### src/rtl/bird_pkg.sv
// Shared types and default constants for the bird motion controller.
package bird_pkg;

    typedef enum logic [1:0] {
        IDLE,
        RISE,
        FALL,
        DEAD
    } motion_state_t;

    localparam int HEIGHT_W           = 4;
    localparam int CNT_W              = 4;
    localparam int DEFAULT_TOP        = 15;
    localparam int DEFAULT_FLOOR      = 0;
    localparam int DEFAULT_RISE_TICKS = 3;
    localparam int DEFAULT_FALL_DIV   = 2;

endpackage

### src/rtl/edge_det.sv
// Rising-edge detector for the flap level. The history register resets
// high so that a level already high when reset releases is not an edge.
module edge_det (
    input  logic clk,
    input  logic reset,
    input  logic in,
    output logic rise
);

    logic in_q;

    // Remember last cycle's level; reset to 1 to suppress a spurious edge.
    always_ff @(posedge clk) begin
        if (reset) begin
            in_q <= 1'b1;
        end else begin
            in_q <= in;
        end
    end

    assign rise = in & ~in_q;

endmodule

### src/rtl/bird_motion_ctrl.sv
// Bird motion sequencer: turns flap edges and game ticks into single-cycle
// incr/decr pulses for the height counter, clamps at the ceiling and raises
// a sticky crash flag when a fall step is requested at the floor.
module bird_motion_ctrl #(
    parameter int HEIGHT_W   = bird_pkg::HEIGHT_W,
    parameter int TOP        = bird_pkg::DEFAULT_TOP,
    parameter int FLOOR      = bird_pkg::DEFAULT_FLOOR,
    parameter int RISE_TICKS = bird_pkg::DEFAULT_RISE_TICKS,
    parameter int FALL_DIV   = bird_pkg::DEFAULT_FALL_DIV
) (
    input  logic                clk,
    input  logic                reset,
    input  logic                flap,
    input  logic                tick,
    input  logic [HEIGHT_W-1:0] height,
    output logic                incr,
    output logic                decr,
    output logic                crash,
    output logic                rising
);

    import bird_pkg::*;

    localparam logic [HEIGHT_W-1:0] TOP_H      = HEIGHT_W'(TOP);
    localparam logic [HEIGHT_W-1:0] FLOOR_H    = HEIGHT_W'(FLOOR);
    localparam logic [CNT_W-1:0]    RISE_LOAD  = CNT_W'(RISE_TICKS);
    localparam logic [CNT_W-1:0]    FALL_LAST  = CNT_W'(FALL_DIV - 1);
    localparam logic [CNT_W-1:0]    CNT_ONE    = CNT_W'(1);

    motion_state_t    state;
    logic [CNT_W-1:0] rise_cnt;
    logic [CNT_W-1:0] fall_cnt;
    logic             flap_edge;

    edge_det u_flap_edge (
        .clk   (clk),
        .reset (reset),
        .in    (flap),
        .rise  (flap_edge)
    );

    // Motion FSM with its counters and registered pulse/status outputs.
    always_ff @(posedge clk) begin
        if (reset) begin
            state    <= IDLE;
            incr     <= 1'b0;
            decr     <= 1'b0;
            crash    <= 1'b0;
            rising   <= 1'b0;
            rise_cnt <= '0;
            fall_cnt <= '0;
        end else begin
            incr <= 1'b0;
            decr <= 1'b0;
            case (state)
                IDLE: begin
                    if (flap_edge) begin
                        state    <= RISE;
                        rising   <= 1'b1;
                        rise_cnt <= RISE_LOAD;
                        fall_cnt <= '0;
                    end
                end
                RISE: begin
                    if (flap_edge) begin
                        rise_cnt <= RISE_LOAD;
                        fall_cnt <= '0;
                    end else if (tick) begin
                        incr     <= (height != TOP_H);
                        rise_cnt <= rise_cnt - CNT_ONE;
                        if (rise_cnt == CNT_ONE) begin
                            state    <= FALL;
                            rising   <= 1'b0;
                            fall_cnt <= '0;
                        end
                    end
                end
                FALL: begin
                    if (flap_edge) begin
                        state    <= RISE;
                        rising   <= 1'b1;
                        rise_cnt <= RISE_LOAD;
                        fall_cnt <= '0;
                    end else if (tick) begin
                        if (fall_cnt == FALL_LAST) begin
                            fall_cnt <= '0;
                            if (height == FLOOR_H) begin
                                state <= DEAD;
                                crash <= 1'b1;
                            end else begin
                                decr <= 1'b1;
                            end
                        end else begin
                            fall_cnt <= fall_cnt + CNT_ONE;
                        end
                    end
                end
                DEAD: begin
                    crash  <= 1'b1;
                    rising <= 1'b0;
                end
                default: begin
                    state  <= IDLE;
                    rising <= 1'b0;
                end
            endcase
        end
    end

endmodule

### config.mk
export PLATFORM = asap7
export DESIGN_NAME = bird_motion_ctrl
export DESIGN_NICKNAME = d
export VERILOG_FILES = /design/src/rtl/bird_pkg.sv /design/src/rtl/edge_det.sv /design/src/rtl/bird_motion_ctrl.sv
export SDC_FILE = /design/constraint.sdc
export NUM_CORES = 1
export LEC_CHECK = 0
export BUFFER_PORTS_ARGS = -buffer_cell BUFx3_ASAP7_75t_R
export CAP_MARGIN = 20
export CORE_ASPECT_RATIO = 1.25
export CORE_MARGIN = 1.5
export CORE_UTILIZATION = 45
export CORNER = TC
export CTS_CLUSTER_SIZE = 28
export DETAILED_ROUTE_END_ITERATION = 12
export GPL_TIMING_DRIVEN = 0
export PLACE_DENSITY = 0.7
export SLEW_MARGIN = 20
export SYNTH_ARGS = -nofsm -noshare
export SYNTH_HDL_FRONTEND = slang
export SYNTH_SLANG_ARGS = --single-unit
### constraint.sdc
# times in ps, capacitances in fF
create_clock -name clk -period 280 [get_ports clk]
set_input_delay 42 -clock clk [delete_from_list [all_inputs] [get_ports clk]]
set_output_delay 42 -clock clk [all_outputs]
set_load 5 [all_outputs]
### asap7_excerpts/config.mk
# From asap7/config.mk (excerpt)
# A value set with ?= is a default, which the design's own settings replace.
export DONT_USE_CELLS          = *x1p*_ASAP7* *xp*_ASAP7*
export DONT_USE_CELLS          += SDF* ICG*
export MIN_ROUTING_LAYER       ?= M2
export MIN_CLK_ROUTING_LAYER   ?= M4
export MAX_ROUTING_LAYER       ?= M7
### asap7_excerpts/tech.lef
# From asap7/lef/asap7_tech_1x_201209.lef (excerpt)
LAYER M1
  TYPE ROUTING ;
  DIRECTION VERTICAL ;
  PITCH 0.036 ;
  WIDTH 0.018 ;
END M1
LAYER M2
  TYPE ROUTING ;
  DIRECTION HORIZONTAL ;
  WIDTH 0.018 ;
  PITCH 0.045 0.036 ;
END M2
LAYER M3
  TYPE ROUTING ;
  DIRECTION VERTICAL ;
  PITCH 0.036 ;
  WIDTH 0.018 ;
END M3
LAYER M4
  TYPE ROUTING ;
  DIRECTION HORIZONTAL ;
  PITCH 0.048 ;
  WIDTH 0.024 ;
END M4
LAYER M5
  TYPE ROUTING ;
  DIRECTION VERTICAL ;
  PITCH 0.048 ;
  WIDTH 0.024 ;
END M5
LAYER M6
  TYPE ROUTING ;
  DIRECTION HORIZONTAL ;
  PITCH 0.064 ;
  WIDTH 0.032 ;
END M6
LAYER M7
  TYPE ROUTING ;
  DIRECTION VERTICAL ;
  PITCH 0.064 ;
  WIDTH 0.032 ;
  TYPE ROUTING ;
  DIRECTION VERTICAL ;
END M7
# From asap7/lef/asap7sc7p5t_28_R_1x_220121a.lef (excerpt)
SITE asap7sc7p5t
  CLASS CORE ;
  SIZE 0.054 BY 0.270 ;
END asap7sc7p5t
### asap7_excerpts/setRC.tcl
# From asap7/setRC.tcl (excerpt)
# kohm/um and fF/um, for estimates until the routed wires are extracted.
set_layer_rc -layer M2 -resistance 4.62311E-02 -capacitance 1.84542E-01
set_layer_rc -layer M3 -resistance 3.63251E-02 -capacitance 1.53955E-01
set_layer_rc -layer M4 -resistance 2.03083E-02 -capacitance 1.89434E-01
set_layer_rc -layer M5 -resistance 1.93005E-02 -capacitance 1.71593E-01
set_layer_rc -layer M6 -resistance 1.18619E-02 -capacitance 1.76146E-01
set_layer_rc -layer M7 -resistance 1.25311E-02 -capacitance 1.47030E-01
set_wire_rc -signal -resistance 3.23151E-02 -capacitance 1.73323E-01
set_wire_rc -clock -resistance 5.13971E-02 -capacitance 1.44549E-01
### asap7_excerpts/cells.lib
/* An excerpt, not the whole library; the values are those that the flow read. It holds, for a
   selection of cell families, the type with the most instances after synthesis of run 1. It also
   covers part of the worst setup path after synthesis of run 1. Delay tables are given for some
   arcs of that path, cut to the rows and columns near its slews and loads. Further tables are
   examples, with their first few index points only. All files have the units and conditions of the
   first. Everything else is left out. */
/* asap7/lib/NLDM/asap7sc7p5t_AO_RVT_TT_nldm_211120.lib.gz */
library (asap7sc7p5t_AO_RVT_TT_nldm_211120) {
  delay_model : table_lookup;
  capacitive_load_unit (1,ff);
  leakage_power_unit : "1pW";
  time_unit : "1ps";
  voltage_unit : "1V";
  nom_temperature : 25;
  nom_voltage : 0.7;
  operating_conditions (PVT_0P7V_25C) {
    process : 1;
    temperature : 25;
    voltage : 0.7;
  }
  cell (AO21x1_ASAP7_75t_R) {
    area : 0.08748;
    leakage_power () {
      value : 121.333;
    }
    pin (Y) {
      direction : output;
      function : "(A1 * A2) + (B)";
      max_capacitance : 46.08;
    }
    pin (A1) {
      direction : input;
      capacitance : 0.556025;
    }
    pin (A2) {
      direction : input;
      capacitance : 0.57002;
    }
    pin (B) {
      direction : input;
      capacitance : 0.570737;
    }
  }
}
/* asap7/lib/NLDM/asap7sc7p5t_INVBUF_RVT_TT_nldm_220122.lib.gz */
library (asap7sc7p5t_INVBUF_RVT_TT_nldm_211120) {
  lu_table_template (delay_template_7x7_x1) {
    variable_1 : input_net_transition;
    variable_2 : total_output_net_capacitance;
  }
  cell (BUFx2_ASAP7_75t_R) {
    area : 0.0729;
    pin (Y) {
      direction : output;
      function : "A";
      max_capacitance : 92.16;
      timing () {
        related_pin : "A";
        timing_sense : positive_unate;
        timing_type : combinational;
        cell_rise (delay_template_7x7_x1) {
          index_1 ("10, 20, 40");
          index_2 ("5.76, 11.52");
          values ( \
            "28.3809, 39.8884", \
            "31.5351, 43.0399", \
            "37.1229, 48.6769" \
          );
        }
      }
    }
    pin (A) {
      direction : input;
      capacitance : 0.534279;
    }
  }
  cell (INVx1_ASAP7_75t_R) {
    area : 0.04374;
    leakage_power () {
      value : 51.1588;
    }
    pin (Y) {
      direction : output;
      function : "!A";
      max_capacitance : 46.08;
    }
    pin (A) {
      direction : input;
      capacitance : 0.619928;
    }
  }
}
/* asap7/lib/NLDM/asap7sc7p5t_SEQ_RVT_TT_nldm_220123.lib */
library (asap7sc7p5t_SEQ_RVT_TT_nldm_220123) {
  lu_table_template (delay_template_7x7) {
    variable_1 : input_net_transition;
    variable_2 : total_output_net_capacitance;
  }
  power_lut_template (passive_power_template_7x1) {
    variable_1 : input_transition_time;
  }
  cell (DFFHQNx1_ASAP7_75t_R) {
    area : 0.2916;
    leakage_power () {
      value : 229.737;
    }
    pin (QN) {
      direction : output;
      function : "IQN";
      max_capacitance : 46.08;
      timing () {
        related_pin : "CLK";
        timing_sense : non_unate;
        timing_type : rising_edge;
        cell_fall (delay_template_7x7) {
          index_1 ("5, 10");
          index_2 ("0.72, 1.44, 2.88");
          values ( \
            "45.3965, 50.6291, 58.9449", \
            "47.1353, 52.3665, 60.6831" \
          );
        }
      }
    }
    pin (CLK) {
      direction : input;
      capacitance : 0.474736;
      internal_power () {
        when : "(!D * !QN)";
        fall_power (passive_power_template_7x1) {
          index_1 ("5, 10, 20");
          values ( \
            "0.573837, 0.570405, 0.564506" \
          );
        }
      }
    }
    pin (D) {
      direction : input;
      capacitance : 0.558822;
    }
    ff (IQN,IQNN) {
      clocked_on : "CLK";
      next_state : "!D";
    }
  }
}
/* asap7/lib/NLDM/asap7sc7p5t_SIMPLE_RVT_TT_nldm_211120.lib.gz */
library (asap7sc7p5t_SIMPLE_RVT_TT_nldm_211120) {
  lu_table_template (delay_template_7x7_x1) {
    variable_1 : input_net_transition;
    variable_2 : total_output_net_capacitance;
  }
  power_lut_template (power_template_7x7_x1) {
    variable_1 : input_transition_time;
    variable_2 : total_output_net_capacitance;
  }
  cell (AND3x1_ASAP7_75t_R) {
    area : 0.08748;
    leakage_power () {
      value : 100.76;
    }
    pin (Y) {
      direction : output;
      function : "(A * B * C)";
      max_capacitance : 46.08;
      timing () {
        related_pin : "C";
        timing_sense : positive_unate;
        timing_type : combinational;
        cell_rise (delay_template_7x7_x1) {
          index_1 ("10, 20, 40, 80");
          index_2 ("0.72, 1.44");
          values ( \
            "24.2844, 28.0267", \
            "26.0358, 29.7683", \
            "28.9377, 32.7618", \
            "33.3822, 37.2865" \
          );
        }
      }
      internal_power () {
        related_pin : "C";
        rise_power (power_template_7x7_x1) {
          index_1 ("5, 10, 20");
          index_2 ("0.72, 1.44");
          values ( \
            "0.0961498, 0.100344", \
            "0.092988, 0.09699", \
            "0.0883267, 0.0919577" \
          );
        }
      }
    }
    pin (A) {
      direction : input;
      capacitance : 0.589755;
    }
    pin (B) {
      direction : input;
      capacitance : 0.553015;
    }
    pin (C) {
      direction : input;
      capacitance : 0.55229;
    }
  }
  cell (NAND2x1_ASAP7_75t_R) {
    area : 0.08748;
    pin (Y) {
      direction : output;
      function : "(!A) + (!B)";
      max_capacitance : 46.08;
      timing () {
        related_pin : "A";
        timing_sense : negative_unate;
        timing_type : combinational;
        cell_rise (delay_template_7x7_x1) {
          index_1 ("20, 40");
          index_2 ("0.72, 1.44, 2.88");
          values ( \
            "15.7507, 18.7545, 24.5881", \
            "21.3315, 25.3203, 32.1452" \
          );
        }
      }
    }
    pin (A) {
      direction : input;
      capacitance : 0.990183;
    }
    pin (B) {
      direction : input;
      capacitance : 0.990331;
    }
  }
}
# Use of the excerpt's cells after synthesis of run 1

Instances and area:

| cell             | number | total area (µm²) |
|---|---|---|
| DFFHQNx1         | 15     | 4.374 |
| INVx1            | 15     | 0.656 |
| AND3x1           | 9      | 0.787 |
| AO21x1           | 8      | 0.700 |
| NAND2x1          | 5      | 0.437 |
| BUFx2            | 5      | 0.364 |
| other types (24) | 51     | 5.628 |
| all cells        | 108    | 12.947 |

# Slew, load and delay along the worst setup path after synthesis of run 1

OpenSTA, ideal clock, no wires.

Kind: register to register
Clock arrival at the launching flip-flop: 0.0 ps

Arc by arc:

| cell     | pins    | transitions | slew at the input (ps) | fanout | load (fF) | cell delay (ps) | output arrival (ps) |
|---|---|---|---|---|---|---|---|
| DFFHQNx1 | CLK->QN | rise->fall  | 0.0                    | 2      | 1.42      | 48.8            | 48.8 |
| NAND2x1  | A->Y    | fall->rise  | 24.8                   | 2      | 1.00      | 18.4            | 67.1 |
| BUFx2    | A->Y    | rise->rise  | 19.2                   | 10     | 5.96      | 31.7            | 98.8 |
| AND4x1   | D->Y    | rise->rise  | 29.8                   | 5      | 3.14      | 45.6            | 144.4 |
| AND3x1   | C->Y    | rise->rise  | 35.6                   | 1      | 0.52      | 27.2            | 171.7 |
| OA211x2  | A2->Y   | rise->rise  | 11.8                   | 1      | 0.56      | 25.0            | 196.6 |

Arrival: 196.6 ps
Required time: 259.8 ps
Setup slack: 63.2 ps

==> results.py, run 1 <==
metrics = {
    "outcome": {
        "status": "finished, final reports clean",
    },
    "layout": {
        "diodes": 0,
        "final_layout_size_suffix_gt1_frac": 0.2727,
        "nets": 130,
        "area_growth_pct": 17.79,
        "stdcell_count": 163,
    },
    "min_path": {
        "hp-class": "input pin to flop",
        "hold-path-cell-count": 2,
        "min_from": "reset",
    },
    "grt": {
        "gr-total-overflow": 0,
        "grt_pass1_vias": 977,
        "grtUsageTotal": 0.04532,
        "grt_pass1_wl_um": 408,
        "grt_max_degree": 11,
    },
    "worst_setup_path": {
        "path_buf_inv": 1,
        "critPathMaxStageDelay_ps": 58,
        "crit_chain": "NAND2x1 -> BUFx2 -> AND4x1 -> AND3x1 -> OA211x2",
        "critPathLaunchType": "flop",
        "required_ps": 313,
        "crit_arrival_ps": 259,
        "rr_startpoint": "u_flap_edge.in_q",
        "crit_slowest_cell": "DFFHQNx1",
        "critPathLaunch": "u_flap_edge.in_q",
        "crit_fanout": 10,
        "cp_top_family": "simple AND/OR/NAND/NOR gates",
        "crit_type": "flop to flop",
        "rr_worst_depth": 5,
        "cp.depth": 5,
        "cp-end-kind": "flop",
    },
    "floorplanning": {
        "die_h_um": 8.996,
        "num_rows": 21,
        "core_area_um2": 26.94,
        "dieArea_um2": 70.14,
        "num_io_pins": 12,
        "start_util": 0.4805,
        "die_w_um": 7.797,
    },
    "timing": {
        "fin_crit_ps": 226.4,
        "hold_violations": 0,
        "rsz0062_at_grt": "no",
        "finClkSkew_ps": 3.538,
        "tns_ps": 0,
        "max_freq_mhz": 4417,
        "worst_slew_pin_slew_ps": 71.50,
        "maxSlewHeadroom": 0.7766,
        "drv_slew": 0,
        "fin_crit_sh": 0.8086,
        "setup_viol": 0,
    },
    "clock_network": {
        "cts_setup_buffers": 0,
        "cts_sinks": 15,
        "tritoncts": "done",
        "cts.path.max_buffers": 2,
        "cts_max_level": 1,
        "holdBufCountCts": 0,
        "numCtsBuffers": 3,
        "ctsResizeCount": 0,
        "clockRootBuffer": "BUFx2",
        "clk_pin_slew_ps": 28,
        "clk_latency_ps": 44,
    },
    "job": {
        "cap_violations": 0,
    },
    "placement": {
        "numPortBuffers": 9,
        "placedCellCount": 159,
        "gp_congestion": 0.4782,
        "dp_hpwl_um": 187.1,
    },
    "synthesis": {
        "yosysTopAreaCellShare": 0.3378,
        "async_reset_ff_frac": 0,
        "synth-seq-cells": 15,
        "ys_seq_area_frac": 0.3378,
        "synth_cells": 108,
        "ys_top_cells_by_area": "DFFHQNx1, AND4x1, AND3x1",
        "syn_area_um2": 12.95,
        "ys_top_cells_by_count": "DFFHQNx1, INVx1, AND3x1",
        "syn_nets": 116,
        "ys.flop_type": "DFFHQNx1",
        "yosysTopAreaCell": "DFFHQNx1",
        "syn-mean-instance-area_um2": 0.1199,
        "synthDistinctLibCells": 30,
        "yosys_warnings": 1,
    },
    "detailed_routing": {
        "m4WireLength_um": 19,
        "routed_wl_um": 245,
        "viasPerCell": 6.387,
        "drt-initial-drc-count": 19,
        "vias": 1041,
        "m2_length_um": 86,
        "wl_per_cell_um": 1.503,
        "postRouteAntennaNets": 0,
        "drc_errors": 0,
        "m3_length_um": 128,
        "drt_first_pass_iters": 2,
    },
    "power": {
        "cellLeakagePower_uw": 0.01331,
        "power_density_mw_per_mm2": 8131,
        "ir_worst_vdd_uv": 3033,
    },
}
state kept, by name, summed over array words and instances (netlist names):
register / cells
rise_cnt: 4
fall_cnt: 4
crash: 1
rising: 1
incr: 1
u_flap_edge.in_q: 1
decr: 1
state: 2
final cells by class:
class | count | area [µm²]
Multi-Input combinational cell | 70 | 7.217
Sequential cell | 15 | 4.374
Inverter | 16 | 0.7582
Clock buffer | 4 | 0.2916
Buffer | 7 | 0.5978
Fill cell | 141 | 11.69
Timing Repair Buffer | 9 | 0.7873
Tap cell | 42 | 1.225
routing by layer:
layer  vias up  track usage
M1         418            -
M7           -            0
M2         547      0.09048
M5           2      0.02059
M6           0            0
M4          14      0.01571
M3          60      0.09348
placed cells by master, fill, tap and decap left out:
| cell | instances |
|---|---|
| AO21x1 | 8 |
| BUFx2 | 9 |
| OR3x1 | 5 |
| OR2x2 | 3 |
| NOR2x1 | 4 |
| AO22x1 | 1 |
| OA211x2 | 2 |
| AND4x2 | 1 |
| AOI21x1 | 2 |
| AOI211x1 | 1 |
| AND2x2 | 1 |
| INVx1 | 15 |
| NOR3x1 | 1 |
| OAI21x1 | 1 |
| AND5x1 | 2 |
| OA21x2 | 4 |
| AND3x1 | 9 |
| AO32x1 | 2 |
| OR5x1 | 2 |
| AOI22x1 | 1 |
| NAND3x1 | 1 |
| BUFx6f | 1 |
| INVx5 | 1 |
| BUFx3 | 10 |
| AOI221x1 | 1 |
| NAND2x1 | 5 |
| OA33x2 | 1 |
| DFFHQNx1 | 15 |
| OR4x1 | 4 |
| AND4x1 | 8 |
through the flow:
stage	worst slack [ps]	hold slack (ps)	total power (µW)	area (µm²)	util
after global placement	53.42	64.22	91.47	14.96	0.5552
after CTS	52.97	12.09	124.7	15.25	0.5660
after global routing	44.84	10.22	128.2	15.25	0.5660
after detailed placement	51.87	63.91	91.71	14.96	0.5552
after floorplan	63.19	52.67	87.27	12.95	-
final	53.60	11.65	124.0	15.25	0.5660
cell families after synthesis:
family / count (synthesis) / share of synthesized area
and+or+nand+nor: 46 / 0.3468
AOI/OAI and AO/OA: 24 / 0.2106
buffers and inverters: 23 / 0.1047
DFF: 15 / 0.3378
power breakdown:
part	total, µW	switching (µW)	internal (µW)
registers	67.5	1.75	65.8
clock network	35.0	20.5	14.5
logic	21.4	11.7	9.70
total	124	34.0	90.0
final timing paths:
path,to,slack [ps]
hold / removal,rise_cnt[1],12
setup reg to reg,rise_cnt[2],54
hold reg to reg,crash,66
setup / recovery,rise_cnt[2],54
(Power assumes the default switching activity.)
==> inputs of run 2 (changes only) <==
==> constraint.sdc (replaced) <==
# times in ps, capacitances in fF
create_clock -name clk -period 220 [get_ports clk]
set_input_delay 33 -clock clk [delete_from_list [all_inputs] [get_ports clk]]
set_output_delay 33 -clock clk [all_outputs]
set_load 5 [all_outputs]
==> results.py, run 2 (synthesis gave the netlist of run 1 again) <==
metrics = {
    "worst_setup_path": {
        "reg2reg_slack_ps": 7,
        "critPathLaunchType": "flop",
        "crit_chain": "INVx2 -> AND4x2 -> AND3x1 -> OA211x2",
        "path_buf_inv": 1,
        "required_ps": 253,
        "crit_type": "flop to flop",
        "crit_fanout": 7,
        "cp_top_family": "simple AND/OR/NAND/NOR gates",
        "cp-end-kind": "flop",
        "critPathMaxStageDelay_ps": 73,
        "crit_arrival_ps": 246,
        "crit_slowest_cell": "DFFHQNx1",
    },
    "detailed_routing": {
        "drt-initial-drc-count": 28,
        "drc_errors": 0,
        "routed_wl_um": 246,
        "wl_per_cell_um": 1.491,
        "viasPerCell": 6.164,
        "m4WireLength_um": 16,
        "m3_length_um": 128,
        "drt_first_pass_iters": 3,
        "vias": 1017,
        "m2_length_um": 90,
        "postRouteAntennaNets": 0,
    },
    "grt": {
        "grtUsageTotal": 0.04522,
        "grt_pass1_wl_um": 407,
        "gr-total-overflow": 0,
        "grt_max_degree": 11,
        "grt_pass1_vias": 981,
    },
    "placement": {
        "numPortBuffers": 9,
        "dp_hpwl_um": 187.1,
        "dp_slack_ps": -7.210,
        "gp_congestion": 0.4782,
        "placed_cell_area_um2": 14.96,
    },
    "clock_network": {
        "cts_max_level": 1,
        "cts_sinks": 15,
        "clockRootBuffer": "BUFx2",
        "clk_pin_slew_ps": 28,
        "numCtsBuffers": 3,
        "cts.path.max_buffers": 2,
        "clk_latency_ps": 44,
        "tritoncts": "done",
    },
    "layout": {
        "final_layout_size_suffix_gt1_frac": 0.3008,
        "diodes": 0,
        "design_area_um2": 15.54,
        "top_regs": "fall_cnt: 4 flops, rise_cnt: 4 flops, state: 2 flops",
        "layout_common_cells": "DFFHQNx1, INVx1, BUFx3, AND3x1, AO21x1",
        "final_common_cell": "DFFHQNx1",
        "nets": 132,
        "area_growth_pct": 20.05,
    },
    "floorplanning": {
        "num_rows": 21,
        "die_h_um": 8.996,
        "die_w_um": 7.797,
        "dieArea_um2": 70.14,
        "core_area_um2": 26.94,
        "start_util": 0.4805,
        "num_io_pins": 12,
    },
    "timing": {
        "finClkSkew_ps": 2.974,
        "maxSlewHeadroom": 0.7749,
        "worst_slew_pin_slew_ps": 72.03,
        "fin_crit_ps": 213.4,
        "max_freq_mhz": 4686,
        "tns_ps": 0,
        "rsz0062_at_grt": "no",
        "whs_ps": 2.414,
        "drv_slew": 0,
        "setup_viol": 0,
        "hold_violations": 0,
        "setup_ws_ps": 6.589,
        "fin_crit_sh": 0.9700,
    },
    "power": {
        "power_density_mw_per_mm2": 10290,
        "cellLeakagePower_uw": 0.01406,
        "ir_worst_vdd_uv": 3870,
    },
    "min_path": {
        "hp-class": "input pin to flop",
    },
    "job": {
        "cap_violations": 0,
    },
    "outcome": {
        "status": "finished, final reports clean",
    },
}
## run 2: layer usage
layer	share of wire	GRT usage	vias to the layer above
M2	0.37	0.08942	536
M7	0	0	-
M3	0.52	0.09393	47
M4	0.065	0.01571	12
M1	-	-	422
M6	0	0	0
M5	0.041	0.02059	0
## run 2: metrics by stage
step | utilization | instances | power (µW)
global route | 0.5768 | 165 | 164.7
global placement | 0.5552 | 159 | 116.4
floorplan | - | 108 | 111.1
finish | 0.5768 | 165 | 159.9
CTS | 0.5682 | 163 | 159.0
detailed placement | 0.5552 | 159 | 116.7
## run 2: timing repair
item / in CTS / in global routing
setup buffers: 0 / 2
resized for setup: 4 / 1
hold buffers: 0 / 0
setup endpoints to repair: 3 / 4
endpoints found under the hold margin: 0 / 0
pin swaps: 0 / 1
## run 2: path summary, 6_finish.rpt
kind / from / endpoint / cells past startpoint
min reg2reg: crash / crash / 2
max reg2reg: state[0] / rise_cnt[2] / 4
min: reset / state[1] / 2
max: state[0] / rise_cnt[2] / 4
## run 2: final cells by class
cell class                 count  area [µm²]
buffer                         7      0.6853
clock buffer                   4      0.2916
timing repair buffer          11      0.9623
sequential                    15       4.374
fill                         135       11.40
inverter                      16      0.7727
tap                           42       1.225
multi-input combinational     70       7.232
## run 2: where the power goes
part,internal [µW],switching [µW]
logic,13.4,15.5
registers,83.7,1.97
clock network,18.5,26.8
## run 2: worst register-to-register path: cells and delay by family (launching register included)
kind | cells | stage delay [ps]
AOI/OAI and AO/OA | 1 | 26
DFF | 1 | 73
and+or+nand+nor | 2 | 76
buffers and inverters | 1 | 28
==> inputs of run 3 (changes only) <==
--- a/config.mk
+++ b/config.mk
@@ -15,6 +15,7 @@
 export DETAILED_ROUTE_END_ITERATION = 12
 export GPL_TIMING_DRIVEN = 0
 export PLACE_DENSITY = 0.7
+export RECOVER_POWER = 25
 export SLEW_MARGIN = 20
 export SYNTH_ARGS = -nofsm -noshare
 export SYNTH_HDL_FRONTEND = slang
==> results.py, run 3 (synthesis gave the netlist of run 1 again) <==
metrics = {
    "clock_network": {
        "tritoncts": "done",
        "clockRootBuffer": "BUFx2",
        "numCtsBuffers": 3,
        "cts.path.max_buffers": 2,
        "clk_latency_ps": 44,
        "clk_pin_slew_ps": 28,
        "cts_sinks": 15,
        "cts_max_level": 1,
    },
    "timing": {
        "maxSlewHeadroom": 0.7718,
        "finClkSkew_ps": 2.975,
        "max_freq_mhz": 4686,
        "fin_crit_sh": 0.9701,
        "fin_crit_ps": 213.4,
        "rsz0062_at_grt": "no",
        "drv_slew": 0,
        "setup_viol": 0,
        "whs_ps": 5.764,
        "worst_slew_pin_slew_ps": 73.03,
        "tns_ps": 0,
        "hold_violations": 0,
    },
    "worst_setup_path": {
        "path_buf_inv": 1,
        "crit_path_end": "rise_cnt[2]",
        "cp-end-kind": "flop",
        "required_ps": 253,
        "crit_chain": "INVx2 -> AND4x2 -> AND3x1 -> OA211x2",
        "crit_type": "flop to flop",
        "critPathLaunch": "state[0]",
        "cp.depth": 4,
        "rr_worst_depth": 4,
        "r2r_end": "rise_cnt[2]",
        "reg2reg_slack_ps": 7,
        "crit_arrival_ps": 246,
        "crit_fanout": 7,
        "rr_startpoint": "state[0]",
        "critPathLaunchType": "flop",
        "critPathMaxStageDelay_ps": 73,
        "crit_slowest_cell": "DFFHQNx1",
        "cp_top_family": "simple AND/OR/NAND/NOR gates",
    },
    "floorplanning": {
        "num_io_pins": 12,
        "dieArea_um2": 70.14,
        "core_area_um2": 26.94,
        "die_w_um": 7.797,
        "die_h_um": 8.996,
        "start_util": 0.4805,
        "num_rows": 21,
    },
    "detailed_routing": {
        "drt_first_pass_iters": 3,
        "wl_per_cell_um": 1.491,
        "drc_errors": 0,
        "routed_wl_um": 246,
        "viasPerCell": 6.164,
        "drt-initial-drc-count": 28,
        "vias": 1017,
        "postRouteAntennaNets": 0,
    },
    "outcome": {
        "status": "finished, final reports clean",
    },
    "power": {
        "p_seq_frac": 0.537,
        "p_comb_frac": 0.180,
        "p_total_uw": 159.7,
        "intPower_uw": 115.5,
        "ir_worst_vdd_uv": 3859,
        "cellLeakagePower_uw": 0.01389,
        "power_switching_uw": 44.24,
        "pwr-share-clk": 0.284,
        "power_density_mw_per_mm2": 10300,
        "swShare": 0.2770,
    },
    "placement": {
        "gp_congestion": 0.4782,
        "dp_hpwl_um": 187.1,
        "numPortBuffers": 9,
    },
    "min_path": {
        "hp-class": "input pin to flop",
    },
    "layout": {
        "top_regs": "fall_cnt: 4 flops, rise_cnt: 4 flops, state: 2 flops",
        "area_growth_pct": 19.71,
        "fin_util": 0.5752,
        "diodes": 0,
        "layout_common_cells": "DFFHQNx1, INVx1, BUFx3, BUFx2, AND3x1",
        "nets": 132,
        "nFillCells": 136,
        "final_layout_size_suffix_gt1_frac": 0.3008,
        "final_common_cell": "DFFHQNx1",
    },
    "grt": {
        "grt_pass1_vias": 981,
        "gr-total-overflow": 0,
        "grt_pass1_wl_um": 407,
        "grt_max_degree": 11,
        "grtUsageTotal": 0.04522,
    },
    "job": {
        "cap_violations": 0,
    },
}
run 3: worst min-delay path by stage:
stage	cells after the start	slack (ps)	end	from
floorplan	1	44	u_flap_edge.in_q	flap
finish	2	6	incr	tick
detailed placement	2	55	state[1]	reset
global route	2	2	incr	tick
global placement	2	55	state[1]	reset
CTS	2	3	state[1]	reset
run 3: repair_timing:
action,in CTS,in global routing
hold buffers,0,0
pin swaps,0,1
resized for setup,4,1
setup endpoints to repair,3,4
setup buffers,0,2
run 3: routing by layer:
metal  global-route usage  wire (µm)  vias to the layer above
M5                0.02059         10                        0
M1                      -          -                      422
M4                0.01571         16                       12
M2                0.08942         91                      536
M7                      0          0                        -
M3                0.09393        128                       47
M6                      0          0                        0
run 3: layout make-up:
cell class                 instances  area (µm²)  share of cell area
clock buffer                       4      0.2916             0.01881
inverter                          16      0.7727             0.04986
multi-input combinational         70       7.232              0.4666
timing repair buffer              11      0.9331             0.06021
sequential                        15       4.374              0.2822
buffer                             7      0.6707             0.04327
tap                               42       1.225             0.07902
run 3: stage by stage:
stage / cells / setup slack (ps) / area (µm²)
after floorplan: 108 / 3.188 / 12.95
after global placement: 159 / -4.892 / 14.96
after detailed placement: 159 / -7.210 / 14.96
after CTS: 163 / 2.983 / 15.31
after global routing: 165 / 1.018 / 15.50
final: 165 / 6.584 / 15.50
run 3: power by group through the flow:
stage,Clock [µW],Sequential [µW],Combinational (µW)
2_1_floorplan,0,89.2,21.9
3_3_place_gp,0,89.4,27.0
3_5_place_dp,0,89.5,27.3
4_1_cts,45.4,86.0,27.5
5_1_grt,48.6,85.8,30.2
6_report,45.3,85.7,28.7
